[config.mk]
export PLATFORM = asap7
export DESIGN_NAME = time_set_controller
export DESIGN_NICKNAME = d
export VERILOG_FILES = /design/src/rtl/time_set_controller.sv
export SDC_FILE = /design/constraint.sdc
export NUM_CORES = 1
export LEC_CHECK = 0
export BUFFER_PORTS_ARGS = -buffer_cell BUFx4_ASAP7_75t_R
export CORE_ASPECT_RATIO = 1.5
export CORE_MARGIN = 3
export CORE_UTILIZATION = 29
export CORNER = TC
export CTS_CLUSTER_DIAMETER = 50
export DETAILED_ROUTE_END_ITERATION = 8
export PLACE_DENSITY = 0.47
export SYNTH_ARGS = -nofsm -noshare
export SYNTH_HDL_FRONTEND = slang
export SYNTH_SLANG_ARGS = --single-unit
[constraint.sdc]
# times in ps, capacitances in fF
create_clock -name clock_sec -period 770 [get_ports clock_sec]
set_input_delay 77 -clock clock_sec [delete_from_list [all_inputs] [get_ports clock_sec]]
set_output_delay 77 -clock clock_sec [all_outputs]
set_load 5 [all_outputs]
[src/rtl/time_set_controller.sv]
// time_set_controller: button-driven editor for the clock's time and alarm.
// Fields are edited in 12-hour form (hour, minute, am/pm). The result is then
// committed either as a one-cycle set_time load or into the held alarm registers.
module time_set_controller #(
    parameter int TIMEOUT_CYCLES = 30
) (
    input  logic       clock_sec,
    input  logic       reset_n,
    input  logic       btn_mode,
    input  logic       btn_inc,
    input  logic       btn_dec,
    input  logic       btn_cancel,
    input  logic       target_alarm,
    input  logic [3:0] cur_hour,
    input  logic [5:0] cur_minute,
    input  logic       cur_am_pm,
    output logic       set_time,
    output logic [3:0] set_hour,
    output logic [5:0] set_minute,
    output logic       set_am_pm,
    output logic [3:0] alarm_hour,
    output logic [5:0] alarm_minute,
    output logic       alarm_am_pm,
    output logic       edit_active,
    output logic [1:0] edit_field
);

    localparam int CW = $clog2(TIMEOUT_CYCLES) + 1;

    typedef enum logic [2:0] {IDLE, EDIT_HOUR, EDIT_MIN, EDIT_AMPM, COMMIT} state_t;

    state_t         state, state_nxt;
    logic           mode_prev, inc_prev, dec_prev, cancel_prev;
    logic           mode_e, inc_e, dec_e, cancel_e, any_e, adj;
    logic [3:0]     wh, ld_hour;
    logic [5:0]     wm, ld_minute;
    logic           wap, ld_am_pm, target;
    logic [CW-1:0]  tcnt;
    logic           tmo;

    assign mode_e   = btn_mode   & ~mode_prev;
    assign inc_e    = btn_inc    & ~inc_prev;
    assign dec_e    = btn_dec    & ~dec_prev;
    assign cancel_e = btn_cancel & ~cancel_prev;
    assign any_e    = mode_e | inc_e | dec_e | cancel_e;
    // A field is adjusted only when exactly one of inc/dec fired and nothing
    // with higher priority (cancel, mode) did.
    assign adj      = ~cancel_e & ~mode_e & (inc_e ^ dec_e);
    assign tmo      = ~any_e & (tcnt == CW'(TIMEOUT_CYCLES - 1));

    // Source for the working registers while idle, with illegal values forced legal
    assign ld_hour   = target_alarm ? alarm_hour   : cur_hour;
    assign ld_minute = target_alarm ? alarm_minute : cur_minute;
    assign ld_am_pm  = target_alarm ? alarm_am_pm  : cur_am_pm;

    // Button history; resets high so a button held through reset must be re-pressed
    always_ff @(posedge clock_sec or negedge reset_n) begin
        if (!reset_n) begin
            mode_prev   <= 1'b1;
            inc_prev    <= 1'b1;
            dec_prev    <= 1'b1;
            cancel_prev <= 1'b1;
        end else begin
            mode_prev   <= btn_mode;
            inc_prev    <= btn_inc;
            dec_prev    <= btn_dec;
            cancel_prev <= btn_cancel;
        end
    end

    // State register
    always_ff @(posedge clock_sec or negedge reset_n) begin
        if (!reset_n) state <= IDLE;
        else          state <= state_nxt;
    end

    // Next-state: cancel beats mode, inactivity timeout abandons the edit
    always_comb begin
        state_nxt = state;
        case (state)
            IDLE:      if (mode_e) state_nxt = EDIT_HOUR;
            EDIT_HOUR: if (cancel_e || tmo) state_nxt = IDLE;
                       else if (mode_e)     state_nxt = EDIT_MIN;
            EDIT_MIN:  if (cancel_e || tmo) state_nxt = IDLE;
                       else if (mode_e)     state_nxt = EDIT_AMPM;
            EDIT_AMPM: if (cancel_e || tmo) state_nxt = IDLE;
                       else if (mode_e)     state_nxt = COMMIT;
            COMMIT:    state_nxt = IDLE;
            default:   state_nxt = IDLE;
        endcase
    end

    // Output decode from the state register
    always_comb begin
        edit_active = (state != IDLE);
        set_time    = (state == COMMIT) & ~target;
        case (state)
            EDIT_HOUR: edit_field = 2'd1;
            EDIT_MIN:  edit_field = 2'd2;
            EDIT_AMPM: edit_field = 2'd3;
            default:   edit_field = 2'd0;
        endcase
    end

    // Working registers, target latch and inactivity counter
    always_ff @(posedge clock_sec or negedge reset_n) begin
        if (!reset_n) begin
            wh     <= 4'd12;
            wm     <= 6'd0;
            wap    <= 1'b0;
            target <= 1'b0;
            tcnt   <= '0;
        end else begin
            case (state)
                IDLE: begin
                    target <= target_alarm;
                    wh     <= (ld_hour == 4'd0 || ld_hour > 4'd12) ? 4'd12 : ld_hour;
                    wm     <= (ld_minute > 6'd59) ? 6'd0 : ld_minute;
                    wap    <= ld_am_pm;
                    tcnt   <= '0;
                end
                EDIT_HOUR, EDIT_MIN, EDIT_AMPM: begin
                    if (any_e)     tcnt <= '0;
                    else if (!tmo) tcnt <= tcnt + CW'(1);
                    if (adj) begin
                        case (state)
                            EDIT_HOUR: if (inc_e) wh <= (wh == 4'd12) ? 4'd1  : wh + 4'd1;
                                       else       wh <= (wh == 4'd1)  ? 4'd12 : wh - 4'd1;
                            EDIT_MIN:  if (inc_e) wm <= (wm == 6'd59) ? 6'd0  : wm + 6'd1;
                                       else       wm <= (wm == 6'd0)  ? 6'd59 : wm - 6'd1;
                            default:   wap <= ~wap;
                        endcase
                    end
                end
                default: tcnt <= '0;
            endcase
        end
    end

    // Committed values load on the edge into COMMIT so they are valid alongside set_time
    always_ff @(posedge clock_sec or negedge reset_n) begin
        if (!reset_n) begin
            set_hour     <= 4'd12;
            set_minute   <= 6'd0;
            set_am_pm    <= 1'b0;
            alarm_hour   <= 4'd12;
            alarm_minute <= 6'd0;
            alarm_am_pm  <= 1'b0;
        end else if (state == EDIT_AMPM && state_nxt == COMMIT) begin
            if (!target) begin
                set_hour   <= wh;
                set_minute <= wm;
                set_am_pm  <= wap;
            end else begin
                alarm_hour   <= wh;
                alarm_minute <= wm;
                alarm_am_pm  <= wap;
            end
        end
    end

endmodule

==> reports/results.tsv, run 1 <==
stage	metric	value	unit
outcome	status	finished, final reports clean	
timing	timing.final.crit_share	47.1	%
timing	fin_crit	362	ps
pwr	p_sw_share	44.3	%
logic_synthesis	yosysSeqAreaShare	41.0	%
route	drt_pass1_iterations	3	
clock_tree	cts_buffers	5	
logic_synthesis	synth_comb_area_leader	compound AO/OA/AOI/OAI gates	
placement	placed_cell_area	50.9	um2
layout	final_util	35.8	%
timing	relSlewSlack	44.9	%
timing	skew	5.10	ps
floorplanning	dieArea	336	um2
route	drc_errors	0	
grt	gr-total-overflow	0	
logic_synthesis	synth_ff_type	DFFASRHQNx1	
clock_tree	root_buffer	BUFx4	
floorplanning	std_cell_rows	54	
layout	final_area	51.9	um2
logic_synthesis	synthAdderAreaFrac	0	%
pwr	ir_worst_vdd	0.00164	V
timing	fmax	2.76	GHz
logic_synthesis	async_flop_share	100	%
clock_tree	cts.sinks	47	
setup_path	worst-path-max-fanout	13	
pwr	internal_power	0.243	mW
clock_tree	cts_setup_buffers	0	
grt	grtUsageTotal	3.73	%
route	drt-initial-drc-count	109	
layout	final_nets	408	
timing	drv_slew	0	
route	viasPerCell	6.27	
floorplanning	die_x	16.0	um
placement	gp_congestion	0.532	
grt	grt_pass1_wl	1.62	mm
pwr	p_leak	34.1	nW
layout	regArea	17.8	um2
logic_synthesis	synth_xor_area_share	2.95	%
flow_run	cap_violations	0	
floorplanning	die_h	21.0	um
layout	syn_to_final_growth	19.5	%
placement	dp_cells	491	
timing	tightestPinTransition	176	ps
route	wl_per_cell	2.10	um
pwr	switchingPower	0.193	mW
pwr	clkPwrFrac	9.3	%
layout	drive_gt1_share	32.7	%
route	detail-route-antenna-nets	0	
logic_synthesis	synth_cells	314	
layout	fillCellCount	722	
setup_path	cp-end-kind	flop	
clock_tree	cts_buffer_depth	2	
clock_tree	h-tree-depth	2	
clock_tree	clk_latency	60	ps
route	vias	3129	
clock_tree	cts_resized	0	
clock_tree	cts.clk_slew.worst_paths	31	ps
placement	place.port_buffers	43	
timing	setup_viol	0	
floorplanning	ios	44	
setup_path	cp.required	824	ps
route	m2_length	414	um
floorplanning	initial_utilization	30.0	%
pwr	power_density	8390	nW/um2
grt	grt_pass1_vias	2932	
layout	multi_input_area	21.9	um2
layout	stdcell_count	499	
timing	rsz0062_at_grt	no	
pwr	p_seq_share	34.9	%
logic_synthesis	avgSynthCellArea	0.138	um2
logic_synthesis	synth_cell_types	38	
clock_tree	cts-hold-fix-buffers	0	
route	drt_wl_total	1.05	mm
timing	finalHoldViolCount	0	
logic_synthesis	synth-seq-cells	47	
route	m3_length	492	um
logic_synthesis	synth_simple_gate_area_share	22.4	%
pwr	p_comb_share	55.8	%
logic_synthesis	synth_compound_area_share	25.0	%
setup_path	critPathLaunchType	flop	
logic_synthesis	syn_area	43.4	um2
min_path	hold_class	input pin to flop	
layout	antenna_cells	0	
placement	hpwl	797	um
clock_tree	cts_tree	done	
timing	fin_tns_setup	0	ps
setup_path	path_class	flop to flop	
grt	grt_max_degree	48	
pwr	finalPower	0.436	mW
route	dr_wl_m4	101	um
setup_path	critPathArrivalTime	417	ps
floorplanning	coreArea	145	um2
logic_synthesis	ys_warn_count	1	
[through the flow]
stage | setup WS (ps) | hold slack, ps
floorplan | 505 | 50.3
global placement | 415 | 58.3
detailed placement | 409 | 58.6
CTS | 412 | 19.3
global route | 396 | 16.9
finish | 408 | 20.9
[routing by layer]
metal  share of wire, %  track usage [%]
M3                   47             7.21
M6                    0                0
M2                   39             7.81
M7                    0                0
M4                  9.6             1.86
M5                  3.9             1.31
[sequential cells by signal (all words and copies together), names as in the netlist, 3 cells and up]
register,count
alarm_minute,6
set_minute,6
tcnt,6
wm,6
alarm_hour,4
set_hour,4
wh,4
state,3
[synthesized netlist by cell type (all sizes together) (6+ instances only)]
cell type,instances,area (um2)
NAND2,27,2.42
AND3,20,1.75
AOI22,6,0.875
XNOR2,6,0.962
OR3,17,1.49
OA211,10,1.17
AO21,15,1.31
NOR2,8,0.758
AND2,18,1.63
OA21,32,3.27
DFFASRHQN,47,17.8
AOI21,11,1.28
AO221,7,1.04
INV,37,1.63
BUF,20,2.07
[critical path, stage by stage (launching register included)]
cell and delay (ps):
DFFASRHQNx1 105, INVx1 24, OR5x1 80, INVx2 47, NAND2x1 51, OA21x2 43
[path summary, 6_finish.rpt]
| check | slack, ps | endpoint | start | cells after the start |
|---|---|---|---|---|
| max in group asynchronous | 665 | alarm_hour[3]$_DFFE_PN1P_ | reset_n | 1 |
| max | 408 | set_minute[3]$_DFFE_PN0P_ | state[2]$_DFF_PN0_ | 5 |
| min in group asynchronous | 38 | wm[2]$_DFFE_PN0P_ | reset_n | 1 |
| min reg2reg | 57 | set_hour[0]$_DFFE_PN0P_ | set_hour[0]$_DFFE_PN0P_ | 1 |
| max reg2reg | 408 | set_minute[3]$_DFFE_PN0P_ | state[2]$_DFF_PN0_ | 5 |
| min | 21 | dec_prev$_DFF_PN1_ | btn_dec | 1 |
[power groups by stage]
stage | sequential (mW) | combinational [mW] | clock [mW]
final | 0.152 | 0.243 | 0.0405
after global routing | 0.155 | 0.257 | 0.0440
after CTS | 0.152 | 0.247 | 0.0419
after detailed placement | 0.154 | 0.246 | 0
after global placement | 0.154 | 0.246 | 0
after floorplan | 0.126 | 0.224 | 0
[placed cells by master (no fill, tap or decap)]
cell type / count
AOI211x1: 2
AO22x1: 2
OAI22x1: 1
AOI221x1: 1
AND4x2: 2
AND4x1: 3
AOI21x1: 11
OA21x2: 32
OR3x1: 17
TIEHIx1: 47
AND5x1: 1
AND3x1: 20
AO21x1: 15
OA211x2: 10
AO32x2: 1
NOR2x1: 7
AOI22x1: 6
AND2x4: 1
INVx1: 36
OR2x2: 2
AND2x2: 17
INVx3: 1
NAND2x1: 26
CKINVDCx5p33: 1
OAI21x1: 5
XOR2x2: 2
DFFASRHQNx1: 47
OR4x1: 5
NOR2x2: 1
BUFx4: 48
NAND2x2: 1
INVx2: 1
OR5x1: 3
XNOR2x2: 6
AO221x1: 6
INVx4: 1
AO221x2: 1
AO32x1: 2
[cell type report]
| type | count | share of cell area, % |
|---|---|---|
| multi-input combinational | 209 | 42.1 |
| inverter | 37 | 3.15 |
| sequential | 47 | 34.3 |
| timing repair buffer | 43 | 8.46 |
| tie | 47 | 3.96 |
| clock inverter | 3 | 0.927 |
| tap | 108 | 6.07 |
| clock buffer | 5 | 0.983 |
[kinds of logic after synthesis]
kind of cell           count (synthesis)
AND/OR/NAND/NOR                      106
other                                  1
buffers and inverters                 57
flip-flops                            47
XOR/XNOR                               8
AO/OA/AOI/OAI                         95
(Power assumes the default switching activity.)
==> run 2, diff against run 1 <==
Clock period 770 ps to 378 ps, I/O delays scaled along.
==> run 2 against run 1 <==
Die area stayed put. Non-clock buffer count is 14 higher. Setup slack worse by 350 ps. Critical path depth is 2 lower. Combinational power is 110% higher. Largest power group unchanged.
==> reports/results.tsv, run 2 (same netlist as run 1, synthesis figures left out) <==
stage	metric	value	unit
outcome	status	finished, final reports clean	
floorplanning	die_h	21.0	um
layout	final_area	53.0	um2
timing	drv_slew	0	
min_path	hold_path_end	inc_prev$_DFF_PN1_	
grt	grt_max_degree	48	
floorplanning	dieArea	336	um2
placement	placed_cell_area	51.4	um2
layout	fillCellCount	759	
route	drt-initial-drc-count	84	
setup_path	crit_path_top_delay_cell	DFFASRHQNx1	
route	drc_errors	0	
setup_path	reg2reg_depth	4	
clock_tree	cts-hold-fix-buffers	8	
grt	grtUsageTotal	3.77	%
layout	antenna_cells	0	
setup_path	cp.required	340	ps
min_path	hp-start	btn_inc	
layout	syn_to_final_growth	22.1	%
placement	gp_congestion	0.528	
setup_path	regToRegStartpoint	state[1]$_DFF_PN0_	
setup_path	crit_family	flip-flops	
clock_tree	h-tree-depth	2	
timing	tightestPinTransition	143	ps
clock_tree	cts_tree	done	
route	detail-route-antenna-nets	0	
route	drt_pass1_iterations	3	
clock_tree	cts.clk_slew.worst_paths	29	ps
pwr	finalPower	0.897	mW
pwr	power_density	16900	nW/um2
timing	rsz0062_at_grt	no	
setup_path	path_buf_inv	2	
setup_path	max_stage_delay	107	ps
layout	final_nets	422	
clock_tree	cts.sinks	47	
clock_tree	clk_latency	62	ps
clock_tree	cts_buffers	5	
layout	final_cell_mix	BUFx4, DFFASRHQNx1, TIEHIx1	
setup_path	crit_chain	BUFx3 > AND3x1 > BUFx4	
setup_path	cp-end-kind	output pin	
pwr	ir_worst_vdd	0.00363	V
route	vias	3134	
floorplanning	die_x	16.0	um
timing	setup_viol	0	
timing	fmax	3.16	GHz
pwr	p_leak	35.4	nW
grt	grt_pass1_wl	1.65	mm
route	wl_per_cell	2.05	um
min_path	holdPathStages	2	
route	drt_wl_total	1.05	mm
timing	fin_crit	316	ps
placement	place.port_buffers	43	
timing	hold_ws	4.56	ps
min_path	hold_class	input pin to flop	
clock_tree	cts_setup_buffers	0	
timing	finalHoldViolCount	0	
route	m3_length	504	um
floorplanning	std_cell_rows	54	
placement	pre_cts_ws	77.9	ps
setup_path	path_class	flop to output pin	
setup_path	critPathLaunchType	flop	
flow_run	cap_violations	0	
layout	drive_gt1_share	35.1	%
timing	timing.final.crit_share	83.7	%
floorplanning	ios	44	
floorplanning	coreArea	145	um2
timing	skew	6.11	ps
layout	mostFrequentLayoutCell	BUFx4	
setup_path	critPathArrivalTime	279	ps
clock_tree	cts_resized	0	
grt	grt_pass1_vias	2916	
setup_path	worst-path-max-fanout	12	
clock_tree	root_buffer	BUFx4	
grt	gr-total-overflow	0	
route	m2_length	425	um
route	viasPerCell	6.11	
timing	relSlewSlack	55.2	%
setup_path	r2r_slack	73	ps
setup_path	r2r-end	set_minute[2]$_DFFE_PN0P_	
timing	fin_ws	61.6	ps
route	dr_wl_m4	87	um
placement	hpwl	815	um
floorplanning	initial_utilization	30.0	%
clock_tree	cts_buffer_depth	2	
timing	fin_tns_setup	0	ps
==> run 2: power by group <==
| part | internal (mW) | total (mW) | switching (mW) |
|---|---|---|---|
| logic | 0.253 | 0.519 | 0.266 |
| clock network | 0.0289 | 0.0834 | 0.0545 |
| registers | 0.219 | 0.294 | 0.0749 |
==> run 2: worst max-delay path by stage <==
stage	depth (start not counted)	slack [ps]	to	startpoint
floorplan	6	113	wm[5]$_DFFE_PN0P_	wm[4]$_DFFE_PN0P_
global placement	4	82	set_minute[3]$_DFFE_PN0P_	state[1]$_DFF_PN0_
detailed placement	4	78	set_minute[3]$_DFFE_PN0P_	state[1]$_DFF_PN0_
CTS	3	54	set_time	target$_DFFE_PN0P_
global route	3	47	set_time	target$_DFFE_PN0P_
finish	3	62	set_time	target$_DFFE_PN0P_
==> run 2: final cells by class <==
cell class / instances / area (um2) / share of cell area [%]
clock buffer: 5 / 0.510 / 0.962
clock inverter: 3 / 0.496 / 0.935
inverter: 37 / 1.63 / 3.08
multi-input combinational: 209 / 21.9 / 41.2
sequential: 47 / 17.8 / 33.6
tap: 108 / 3.15 / 5.94
tie: 47 / 2.06 / 3.88
timing repair buffer: 57 / 5.50 / 10.4
==> run 2: through the flow <==
stage	util, %	instances
after detailed placement	35.5	497
after floorplan	-	360
after global routing	36.6	513
final	36.6	513
after CTS	36.6	513
after global placement	35.5	497
==> run 2: per-layer routing <==
metal  up-vias  global-route usage, %  share of wire [%]
M1        1223                      -                  -
M2        1777                   8.01                 40
M3         110                   7.43                 48
M4          24                   1.65                8.3
M5           0                   1.21                3.2
M6           0                      0                  0
M7           -                      0                  0
==> run 2: worst reg2reg max path, stage by stage, from the launching register on <==
cell	delay, ps
DFFASRHQNx1	101
OR5x1	73
INVx2	35
NAND2x1	48
OA21x2	42
==> run 3, diff against run 2 <==
Clock period 378 ps to 310 ps, I/O delays scaled along.
==> run 3 against run 2 <==
Critical path depth grew 2. Worst hold slack improved by 1.1 ps. Final area rose by 2.0%. Highest routed layer unchanged. Total power up 26%. Utilization increased by 0.73 points.
==> reports/results.tsv, run 3 (same netlist as run 1, synthesis figures left out) <==
stage	metric	value	unit
timing	relSlewSlack	58.8	%
route	drt_pass1_iterations	3	
placement	place.port_buffers	43	
pwr	ir_worst_vdd	0.00497	V
setup_path	critPathArrivalTime	266	ps
timing	rsz0062_at_grt	no	
route	detail-route-antenna-nets	0	
timing	fin_ws	13.2	ps
layout	final_area	54.1	um2
layout	syn_to_final_growth	24.5	%
timing	hold_ws	5.63	ps
setup_path	r2r_slack	26	ps
layout	mostFrequentLayoutCell	BUFx4	
timing	skew	5.39	ps
timing	fmax	3.37	GHz
setup_path	worst-path-max-fanout	8	
route	dr_wl_m4	100	um
floorplanning	std_cell_rows	54	
pwr	finalPower	1.13	mW
clock_tree	cts_buffer_depth	2	
min_path	hold_class	input pin to async pin	
grt	grt_pass1_vias	2926	
layout	antenna_cells	0	
setup_path	path_class	flop to output pin	
layout	final_nets	436	
route	vias	3246	
route	m3_length	510	um
pwr	p_leak	37.1	nW
floorplanning	ios	44	
setup_path	regToRegStartpoint	mode_prev$_DFF_PN1_	
floorplanning	die_x	16.0	um
floorplanning	initial_utilization	30.0	%
route	drc_errors	0	
grt	grt_pass1_wl	1.66	mm
floorplanning	die_h	21.0	um
setup_path	cp.required	279	ps
route	viasPerCell	6.16	
setup_path	reg2reg_depth	5	
route	drt_wl_total	1.08	mm
clock_tree	root_buffer	BUFx4	
route	drt-initial-drc-count	102	
timing	fin_tns_setup	0	ps
layout	fillCellCount	768	
flow_run	cap_violations	0	
clock_tree	cts_buffers	5	
outcome	status	finished, final reports clean	
clock_tree	cts.clk_slew.worst_paths	33	ps
placement	placed_cell_area	52.3	um2
route	wl_per_cell	2.05	um
grt	grtUsageTotal	3.83	%
setup_path	cp-end-kind	output pin	
pwr	power_density	20900	nW/um2
timing	setup_viol	0	
grt	grt_max_degree	48	
setup_path	r2r-end	set_minute[3]$_DFFE_PN0P_	
clock_tree	cts_tree	done	
timing	drv_slew	0	
timing	tightestPinTransition	132	ps
setup_path	critPathLaunchType	flop	
timing	fin_crit	297	ps
clock_tree	cts.sinks	47	
floorplanning	coreArea	145	um2
layout	stdcell_count	527	
placement	pre_cts_ws	9.65	ps
setup_path	crit_end	edit_active	
grt	gr-total-overflow	0	
clock_tree	clk_latency	62	ps
placement	gp_congestion	0.529	
placement	hpwl	831	um
timing	finalHoldViolCount	0	
route	m2_length	421	um
timing	timing.final.crit_share	95.7	%
route	top_layer	M5	
layout	final_util	37.3	%
placement	dp_cells	507	
floorplanning	dieArea	336	um2
layout	final_cell_mix	BUFx4, DFFASRHQNx1, TIEHIx1	
clock_tree	h-tree-depth	2	
setup_path	startpoint	state[0]$_DFF_PN0_	
layout	drive_gt1_share	37.5	%
[run 3: cell count changes in the layout (fill, tap and decap cells not counted), sizes merged]
| cell | delta |
|---|---|
| INV | +1 |
| CKINVDC | -1 |
| BUF | +14 |
[run 3: how the worst min path moves through the flow]
stage	endpoint	slack, ps	cells after the start
3_5_place_dp	dec_prev$_DFF_PN1_	45	1
3_3_place_gp	dec_prev$_DFF_PN1_	45	1
4_1_cts	target$_DFFE_PN0P_	5	2
2_1_floorplan	alarm_hour[2]$_DFFE_PN1P_	4	0
6_report	set_minute[2]$_DFFE_PN0P_	6	2
5_1_grt	target$_DFFE_PN0P_	5	2
[run 3: power breakdown]
part	switching (mW)	internal, mW
clock	0.0681	0.0353
combinational	0.368	0.334
sequential	0.0568	0.267
[run 3: area by class of cell]
cell class / count / area, um2 / share of cell area [%]
clock buffer: 5 / 0.510 / 0.943
inverter: 37 / 1.63 / 3.02
tie: 47 / 2.06 / 3.80
tap: 108 / 3.15 / 5.82
multi-input combinational: 209 / 21.9 / 40.5
timing repair buffer: 71 / 6.71 / 12.4
clock inverter: 3 / 0.292 / 0.539
sequential: 47 / 17.8 / 32.9
[run 3: repair_timing]
action | in CTS | in global routing
gates resized for setup | 0 | 1
hold buffers | 9 | 0
setup endpoints to repair | 1 | 9
hold endpoints to repair | 41 | 0
setup buffers | 3 | 0
cloned | 0 | 0
[run 3: critical path, stage by stage, from the launching register on]
cell and delay (ps):
DFFASRHQNx1 71, BUFx3 32, AND3x1 33, BUFx3 26
INVx1 9, BUFx4 31
[run 3: metal layers]
metal  GRT usage, %  vias to the layer above
M7                0                        -
M6                0                        0
M5             1.57                        0
M4             1.61                       26
M3             7.46                      136
M2             8.05                     1833
M1                -                     1251
